==> src/rtl/btn_sampler_pkg.sv <==
// Shared types and defaults for the push-button serial sampler.
// Latency: n/a (declarations only).
// Backpressure: n/a.
package btn_sampler_pkg;

    // Debounce FSM states; encoding is fixed so other tools can decode it.
    typedef enum logic [1:0] {
        STABLE_LOW  = 2'd0,
        CHK_HIGH    = 2'd1,
        STABLE_HIGH = 2'd2,
        CHK_LOW     = 2'd3
    } deb_state_t;

    localparam int DEF_TICK_DIV      = 67108864;
    localparam int DEF_DEB_CYCLES    = 1000000;
    localparam int DEF_BITS_PER_WORD = 8;

endpackage

==> src/rtl/btn_serial_sampler_tick_gen.sv <==
// Free-running divider: tick is high during the last clk cycle of every DIV-cycle period.
// Latency: tick is combinational from the counter; first tick in cycle DIV-1 after reset.
// Backpressure: none, always counts.
module tick_gen #(
    parameter int DIV = 67108864
) (
    input  logic clk,
    input  logic rst_n,
    output logic tick
);

    localparam int            CW   = (DIV > 1) ? $clog2(DIV) : 1;
    localparam logic [CW-1:0] LAST = CW'(DIV - 1);

    logic [CW-1:0] cnt;

    // Count 0..DIV-1 and wrap; equality compare keeps it exact for non-power-of-two DIV.
    always_ff @(posedge clk or negedge rst_n) begin
        if (!rst_n) begin
            cnt <= '0;
        end else if (cnt == LAST) begin
            cnt <= '0;
        end else begin
            cnt <= cnt + CW'(1);
        end
    end

    assign tick = (cnt == LAST);

endmodule

==> src/rtl/btn_serial_sampler.sv <==
// Button front end: sync + debounce btn, emit one stable serial bit per slow strobe, track word position.
// Latency: btn edge to btn_stable is 2+DEB_CYCLES edges; shift_en/sdi/bit_idx/word_done register on the tick edge.
// Backpressure: none; downstream SIPO must accept sdi on every shift_en.
module btn_serial_sampler
    import btn_sampler_pkg::*;
#(
    parameter int TICK_DIV      = DEF_TICK_DIV,
    parameter int DEB_CYCLES    = DEF_DEB_CYCLES,
    parameter int BITS_PER_WORD = DEF_BITS_PER_WORD
) (
    input  logic                             clk,
    input  logic                             rst_n,
    input  logic                             btn,
    output logic                             btn_stable,
    output logic                             sdi,
    output logic                             shift_en,
    output logic [$clog2(BITS_PER_WORD)-1:0] bit_idx,
    output logic                             word_done
);

    localparam int               IDX_W    = $clog2(BITS_PER_WORD);
    localparam logic [IDX_W-1:0] IDX_LAST = IDX_W'(BITS_PER_WORD - 1);
    // At least one bit so the CHK entry value of 1 always fits, even for DEB_CYCLES=1.
    localparam int               DW       = (DEB_CYCLES > 1) ? $clog2(DEB_CYCLES) : 1;
    localparam logic [DW-1:0]    DEB_LAST = DW'(DEB_CYCLES - 1);

    logic          sync_q1;
    logic          btn_s;
    deb_state_t    state;
    deb_state_t    state_nxt;
    logic [DW-1:0] deb_cnt;
    logic [DW-1:0] deb_cnt_nxt;
    logic          stable_nxt;
    logic          deb_done;
    logic          tick;

    // Two-flop synchroniser for the asynchronous button input.
    always_ff @(posedge clk or negedge rst_n) begin
        if (!rst_n) begin
            sync_q1 <= 1'b0;
            btn_s   <= 1'b0;
        end else begin
            sync_q1 <= btn;
            btn_s   <= sync_q1;
        end
    end

    // The CHK state is entered with deb_cnt=1, so with DEB_CYCLES=1 the count can
    // never equal DEB_CYCLES-1; treat that case as done on the first agreeing sample.
    assign deb_done = (DEB_CYCLES == 1) || (deb_cnt == DEB_LAST);

    // Debounce state, counter and accepted level.
    always_ff @(posedge clk or negedge rst_n) begin
        if (!rst_n) begin
            state      <= STABLE_LOW;
            deb_cnt    <= '0;
            btn_stable <= 1'b0;
        end else begin
            state      <= state_nxt;
            deb_cnt    <= deb_cnt_nxt;
            btn_stable <= stable_nxt;
        end
    end

    // Debounce next-state: any disagreeing sample in a CHK state returns to the old level.
    always_comb begin
        state_nxt   = state;
        deb_cnt_nxt = deb_cnt;
        stable_nxt  = btn_stable;
        case (state)
            STABLE_LOW: begin
                if (btn_s) begin
                    state_nxt   = CHK_HIGH;
                    deb_cnt_nxt = DW'(1);
                end
            end
            CHK_HIGH: begin
                if (!btn_s) begin
                    state_nxt   = STABLE_LOW;
                    deb_cnt_nxt = '0;
                end else if (deb_done) begin
                    state_nxt   = STABLE_HIGH;
                    stable_nxt  = 1'b1;
                    deb_cnt_nxt = '0;
                end else begin
                    deb_cnt_nxt = deb_cnt + DW'(1);
                end
            end
            STABLE_HIGH: begin
                if (!btn_s) begin
                    state_nxt   = CHK_LOW;
                    deb_cnt_nxt = DW'(1);
                end
            end
            CHK_LOW: begin
                if (btn_s) begin
                    state_nxt   = STABLE_HIGH;
                    deb_cnt_nxt = '0;
                end else if (deb_done) begin
                    state_nxt   = STABLE_LOW;
                    stable_nxt  = 1'b0;
                    deb_cnt_nxt = '0;
                end else begin
                    deb_cnt_nxt = deb_cnt + DW'(1);
                end
            end
        endcase
    end

    tick_gen #(
        .DIV (TICK_DIV)
    ) u_tick (
        .clk   (clk),
        .rst_n (rst_n),
        .tick  (tick)
    );

    // Strobe, serial bit and word position all update on the edge that ends a tick period;
    // sdi captures the pre-edge btn_stable so a same-edge debounce change lands next strobe.
    always_ff @(posedge clk or negedge rst_n) begin
        if (!rst_n) begin
            shift_en  <= 1'b0;
            sdi       <= 1'b0;
            bit_idx   <= '0;
            word_done <= 1'b0;
        end else begin
            shift_en  <= tick;
            word_done <= tick && (bit_idx == IDX_LAST);
            if (tick) begin
                sdi     <= btn_stable;
                bit_idx <= bit_idx + IDX_W'(1);
            end
        end
    end

endmodule

==> config.mk <==
export PLATFORM = ihp-sg13g2
export DESIGN_NAME = btn_serial_sampler
export DESIGN_NICKNAME = d
export VERILOG_FILES = /design/src/rtl/btn_sampler_pkg.sv /design/src/rtl/btn_serial_sampler_tick_gen.sv /design/src/rtl/btn_serial_sampler.sv
export SDC_FILE = /design/constraint.sdc
export NUM_CORES = 1
export LEC_CHECK = 0
export BUFFER_PORTS_ARGS = -buffer_cell sg13g2_buf_2
export CAP_MARGIN = 20
export CORE_MARGIN = 22
export CORE_UTILIZATION = 50
export CTS_CLUSTER_SIZE = 8
export DETAILED_ROUTE_END_ITERATION = 16
export PLACE_DENSITY = 0.79
export SETUP_SLACK_MARGIN = 0.02
export SLEW_MARGIN = 20
export SYNTH_ARGS = -nofsm -noshare
export SYNTH_HDL_FRONTEND = slang
export SYNTH_SLANG_ARGS = --single-unit
export TNS_END_PERCENT = 30
==> constraint.sdc <==
create_clock -name clk -period 2 [get_ports clk]
set_input_delay 0.4 -clock clk [delete_from_list [all_inputs] [get_ports clk]]
set_output_delay 0.4 -clock clk [all_outputs]
set_load 0.05 [all_outputs]
==> results of run 1 <==
-- power by group --
part	switching [mW]	internal, mW
clock network	0.322	0.611
logic	0.0348	0.0143
registers	0.00579	1.54
total	0.363	2.17
-- worst reg2reg max path, delay by kind of cell, from the launching register on --
kind | cells | stage delay (ns)
xor gates and xnor gates | 1 | 0.12
and+or+nand+nor | 4 | 1.02
DFF | 1 | 0.22
-- worst paths after layout --
check                      cells past startpoint                  endpoint
hold reg to reg                                0           btn_s$_DFF_PN0_
setup / recovery                               5  u_tick.cnt[20]$_DFF_PN0_
min in group asynchronous                      1   deb_cnt[17]$_DFFE_PN0P_
setup reg to reg                               5  u_tick.cnt[20]$_DFF_PN0_
hold / removal                                 1         sync_q1$_DFF_PN0_
max in group asynchronous                      4    btn_stable$_DFFE_PN0P_
-- Yosys cell counts --
library cell | n | share of area, %
a21o_1 | 8 | 2.1
a21oi_1 | 11 | 2.0
a21oi_2 | 1 | 0.30
a22oi_1 | 2 | 0.44
and2_1 | 10 | 1.9
and3_1 | 1 | 0.26
and4_1 | 10 | 3.0
buf_1 | 4 | 0.60
buf_4 | 1 | 0.30
buf_8 | 1 | 0.48
dfrbpq_1 | 57 | 57
inv_1 | 8 | 0.89
mux2_1 | 2 | 0.74
nand2_1 | 29 | 4.3
nand2b_1 | 6 | 1.1
nand3_1 | 15 | 2.8
nand4_1 | 14 | 3.1
nor2_1 | 9 | 1.3
nor2b_1 | 2 | 0.37
nor3_1 | 5 | 0.93
nor3_2 | 1 | 0.33
nor4_1 | 3 | 0.67
nor4_2 | 3 | 1.3
o21ai_1 | 22 | 4.1
or2_1 | 1 | 0.19
or3_1 | 1 | 0.26
xnor2_1 | 19 | 5.7
xor2_1 | 11 | 3.3
-- area by class of cell --
class,instances,area share [%]
Clock buffer,17,7.20
Clock inverter,7,0.700
Inverter,8,0.800
Multi-Input combinational cell,186,36.3
Sequential cell,57,51.3
Timing Repair Buffer,25,3.70
-- stage by stage --
| stage | total power, mW | hold slack [ns] |
|---|---|---|
| 3_3_place_gp | 1.61 | 0.199 |
| 3_5_place_dp | 1.61 | 0.199 |
| 4_1_cts | 2.55 | 0.154 |
| 2_1_floorplan | 1.59 | 0.184 |
| 5_1_grt | 2.60 | 0.144 |
| 6_report | 2.53 | 0.166 |
-- cells by family (layout without fill, tap and decap cells) --
kind of cell / Yosys count / after routing / synth area share [%]
flip-flops: 57 / 57 / 57.2
buffers and inverters: 14 / 57 / 2.27
AND/OR/NAND/NOR: 110 / 110 / 21.9
multiplexers: 2 / 2 / 0.744
XOR/XNOR: 30 / 30 / 8.93
AO/OA/AOI/OAI: 44 / 44 / 8.96
-- sequential cells by signal (all words and copies together), names as in the netlist --
register	cells
sync_q1	1
word_done	1
deb_cnt	20
sdi	1
bit_idx	3
state	2
shift_en	1
u_tick.cnt	26
btn_stable	1
btn_s	1
-- per-layer routing --
metal / track usage (%) / routed length, um / vias to the layer above
Metal5: 0 / 0 / -
Metal4: 0.0234 / 81 / 0
Metal3: 7.86 / 2960 / 17
Metal2: 13.0 / 3610 / 869
Metal1: - / - / 1042
==> results.md, run 1 <==
- Min Tclk post-route: 1.47 ns
- Max-fanout violation count: 1
- Tap Count: 0
- Slew Limit Headroom: 81.6%
- Unrepaired setup endpoints after global routing: no
- Critical R2R Launch: u_tick.cnt[0]$_DFF_PN0_
- Total GRT Usage: 5.06%
- CP endpoint kind: flop
- Worst hold path type: in -> reg
- Pre-Repair DR Iteration Count: 4
- Syn Inst Count: 257
- Sink Count: 57
- Via/cell ratio: 6.43
- Crit-path leading delay family: simple AND/OR/NAND/NOR gates
- Endpoints failing hold: 0
- Multi-input logic area: 0.00198 mm2
- Number of diodes: 0
- Critical path's slowest cell: nor3_1
- Most frequent CP cell: nand4_1
- Crit path from: u_tick.cnt[0]$_DFF_PN0_
- Post-route cell area: 0.00544 mm2
- Netlist Area Pre-Place: 0.00488 mm2
- Worst-path fanout max: 5
- Lkg Pwr: 276 nW
- First-pass GRT wire length: 11400 um
- Clk buf depth: 2
- Skew-Pair Late Insertion Delay: 0.33 ns
- Root Driver: buf_4
- Pwr/cell area: 465 mW/mm2
- Tcrit/Tclk final: 73.3%
- Fmax: 682 MHz
- Post-CTS sizing: 0
- Fin. max-slew vios: 0
- Starting density of the core: 52.5%
- Status: finished with violations
- Layout area overhead: 11.6%
- # DRC: 0
- Initial antenna violation count: 0
- Cts hold-fix bufs: 0
- Startpoint Class: flop
- Number of global-route vias before repair: 1993
- Largest net degree at the start of global routing: 17
- Die height: 143 um
- H-Tree Depth: 4
- Failing checks: max-fanout violations
- Final WS setup: 0.533 ns
- Max Cap Viol: 0
- Crit path cell chain: and4_1, nand4_1, nor3_1, nand4_1, xnor2_1
- Crit Path Category: reg -> reg
- Seq/Total Area, Yosys: 57.2%
- Drt total wl: 6650 um
- CTS tree: done
- Most frequent cells in the layout: 57 x dfrbpq_1, 29 x nand2_1, 22 x o21ai_1
- Detail Route Antenna Nets: 0
- Utilization after layout: 58.5%
- Placed Area: 0.00501 mm2
- Total CTS buffers: 17
- Post-CTS Setup Repair Bufs: 0
- Worst hold start: btn
- R2R Setup Slk: 0.53 ns
- Hpwl dp: 4850 um
- GP Congestion: 0.462
- Average wire per standard cell: 22.2 um
- Core Area: 0.00930 mm2
- Synthesis-stage register bit count: 57
- Fin Setup TNS: 0 ns
- Skew final: 0.00528 ns
- Final setup violation count: 0
- Synth warn: 1
- Most common cell after layout, fill and taps aside: dfrbpq_1
- Fin cells: 300
- Synth cell types: 28
- Grt total ovfl: 0
- Worst-Margin Slew: 0.461 ns
- Share of post-route cells with drive strength above 1: 11.0%
- Synthesized net count: 260
- I/O pins: 10
- Buffers added on ports: 9
- Post-Place Setup Slack: 0.557 ns
- Placed Cells: 276
- Critical path arrival: 1.67 ns
- Die width: 143 um
- Reg area: 0.00279 mm2
- WP buf/inv: 0
- FILL cells: 451
- Required time of the critical path: 2.21 ns
- Syn_area_per_cell: 19.0 um2
- Cell Rows: 25
- VDD IR max: 0.00282 V
- Clock Pin Slew Worst Setup and Hold Paths: 0.03 ns
- Largest stage delay, worst path: 0.35 ns
- Final-stage net count: 298
- Die ar.: 0.0204 mm2
- Via count: 1928
- 1st-iter DRT viols: 114
No activity file was read; power rests on OpenSTA's default activity.
==> inputs of run 2 (changes only) <==
- PLACE_DENSITY: 0.79 -> 0.82
- clock period: 2 -> 1.25 ns (I/O delays scaled with it)
==> results.md, run 2 (same netlist as run 1, synthesis figures left out) <==
- Status: finished with violations
- Failing checks: max-fanout violations
- Die ar.: 0.0204 mm2 (unchanged)
- Pwr/cell area: 700 mW/mm2 (+51%)
- Skew final: 0.00312 ns (-0.00216 ns)
- Largest Register: u_tick.cnt
- Largest net degree at the start of global routing: 17 (unchanged)
- Startpoint Class: flop
- Placed Cells: 298 (+8.0%)
- FILL cells: 457 (+1.3%)
- Unrepaired setup endpoints after global routing: yes
- Post-route cell area: 0.00582 mm2 (+6.8%)
- Via count: 2121 (+10%)
- Largest stage delay, worst path: 0.20 ns (-0.15 ns)
- Tap Count: 0 (unchanged)
- Min Tclk post-route: 1.20 ns (-0.262 ns)
- Cell Rows: 25 (unchanged)
- Final setup violation count: 0 (unchanged)
- Buffers added on ports: 9 (unchanged)
- Worst-path fanout max: 4 (-1)
- Share of post-route cells with drive strength above 1: 18.9% (+7.9 points)
- Placed Area: 0.00520 mm2 (+3.7%)
- VDD IR max: 0.00374 V (+33%)
- Crit Path Category: reg -> reg
- Worst-Margin Slew: 0.226 ns (-0.236 ns)
- Root Driver: buf_4
- Worst hold path type: in -> async
- Total CTS buffers: 17 (unchanged)
- Max Cap Viol: 0 (unchanged)
- Top flop regs: u_tick.cnt x26, deb_cnt x20, bit_idx x3
- Tcrit/Tclk final: 96.4% (+23 points)
- Average wire per standard cell: 21.5 um (-3.0%)
- Final-stage net count: 332 (+11%)
- Most frequent cells in the layout: 49 x dfrbpq_1, 36 x buf_1, 26 x nand2_1
- GP Congestion: 0.488 (+5.6%)
- Reg area: 0.00281 mm2 (+0.52%)
- Drt total wl: 7180 um (+8.0%)
- Grt total ovfl: 0 (unchanged)
- Via/cell ratio: 6.35 (-1.2%)
- Hpwl dp: 5080 um (+4.7%)
- Multi-input logic area: 0.00204 mm2 (+3.4%)
- 1st-iter DRT viols: 74 (-35%)
- Utilization after layout: 62.5% (+4.0 points)
- Starting density of the core: 52.5% (unchanged)
- Crit-path leading delay family: simple AND/OR/NAND/NOR gates
- Core Area: 0.00930 mm2 (unchanged)
- Required time of the critical path: 1.46 ns (-0.75 ns)
- Layout area overhead: 19.2%
- Fmax: 830 MHz (+22%)
- Die height: 143 um (unchanged)
- Critical path's slowest cell: dfrbpq_2
- Max reg flops: 26 (unchanged)
- # DRC: 0 (unchanged)
- Lkg Pwr: 253 nW (-8.5%)
- WP buf/inv: 2 (+2)
- First-pass GRT wire length: 11900 um (+4.0%)
- Fin. max-slew vios: 0 (unchanged)
- Most frequent CP cell: buf_2
- Most common cell after layout, fill and taps aside: dfrbpq_1
- I/O pins: 10 (unchanged)
- Die width: 143 um (unchanged)
- Fin cells: 334 (+11%)
- Skew-Pair Late Insertion Delay: 0.33 ns (about the same)
- Slew Limit Headroom: 91.0% (+9.4 points)
- Crit path cell chain: and4_1, nand4_1, buf_2, nor4_2, buf_2, mux2_1
- Number of diodes: 0 (unchanged)
- Clk buf depth: 2 (unchanged)
- Clock Pin Slew Worst Setup and Hold Paths: 0.03 ns (about the same)
- Detail Route Antenna Nets: 0 (unchanged)
- Endpoints failing hold: 0 (unchanged)
- Total GRT Usage: 5.20% (+0.15 points)
- CP endpoint kind: flop
- Critical path arrival: 1.42 ns (-0.25 ns)
- Pre-Repair DR Iteration Count: 4 (unchanged)
- Initial antenna violation count: 0 (unchanged)
- CTS tree: done
- Max-fanout violation count: 1 (unchanged)
- Number of global-route vias before repair: 2097 (+5.2%)
- H-Tree Depth: 4 (unchanged)
- Sink Count: 57 (unchanged)
## run 2: cell count changes in the layout (fill, tap and decap cells not counted), moves of 8 or more
| cell | change |
|---|---|
| buf_1 | +22 |
| buf_2 | +10 |
| dfrbpq_1 | -8 |
| dfrbpq_2 | +8 |
## run 2: through the flow
| stage | setup TNS (ns) | hold slack (ns) | power (mW) | setup WS, ns |
|---|---|---|---|---|
| detailed placement | -0.0122 | 0.201 | 2.59 | -0.0122 |
| finish | 0 | 0.164 | 4.07 | 0.0455 |
| CTS | 0 | 0.167 | 4.09 | 0.0106 |
| floorplan | -0.0148 | 0.184 | 2.54 | -0.0148 |
| global route | -0.0686 | 0.163 | 4.19 | -0.0418 |
| global placement | 0 | 0.202 | 2.58 | 0.0301 |
## run 2: where the power goes
| part | switching (mW) | total [mW] | internal [mW] |
|---|---|---|---|
| registers | 0.00823 | 2.48 | 2.47 |
| clock network | 0.526 | 1.50 | 0.978 |
| logic | 0.0599 | 0.0926 | 0.0326 |
## run 2: per-layer routing
| metal | routed length, um | global-route usage, % | vias up |
|---|---|---|---|
| Metal1 | - | - | 1105 |
| Metal2 | 3780 | 12.9 | 974 |
| Metal3 | 3220 | 8.44 | 40 |
| Metal4 | 166 | 0 | 2 |
| Metal5 | 18 | 0 | - |
## run 2: area by class of cell
cell class | instances | share of cell area [%]
Clock inverter | 7 | 0.655
Multi-Input combinational cell | 186 | 35.1
Clock buffer | 17 | 6.74
Sequential cell | 57 | 48.3
Timing Repair Buffer | 59 | 8.46
Inverter | 8 | 0.749
## run 2: path summary, 6_finish.rpt
path,cells past startpoint,to,from,slack [ns]
hold reg to reg,0,btn_s$_DFF_PN0_,sync_q1$_DFF_PN0_,0.20
min in group clk,0,btn_s$_DFF_PN0_,sync_q1$_DFF_PN0_,0.20
max in group asynchronous,3,word_done$_DFF_PN0_,rst_n,0.73
hold / removal,1,deb_cnt[14]$_DFFE_PN0P_,rst_n,0.16
setup / recovery,6,sdi$_DFFE_PN0P_,u_tick.cnt[2]$_DFF_PN0_,0.05
setup reg to reg,6,sdi$_DFFE_PN0P_,u_tick.cnt[2]$_DFF_PN0_,0.05
## run 2: repair_timing
action,in CTS,in global routing
setup endpoints to repair,6,26
pin swaps,1,13
resized for setup,3,23
endpoints found under the hold margin,1,0
hold buffers,1,0
setup buffers,0,11
## run 2: worst register-to-register path, stage by stage (launching register included)
cell      delay, ns
dfrbpq_2       0.20
and4_1         0.19
nand4_1        0.10
buf_2          0.13
nor4_2         0.17
buf_2          0.14
mux2_1         0.16
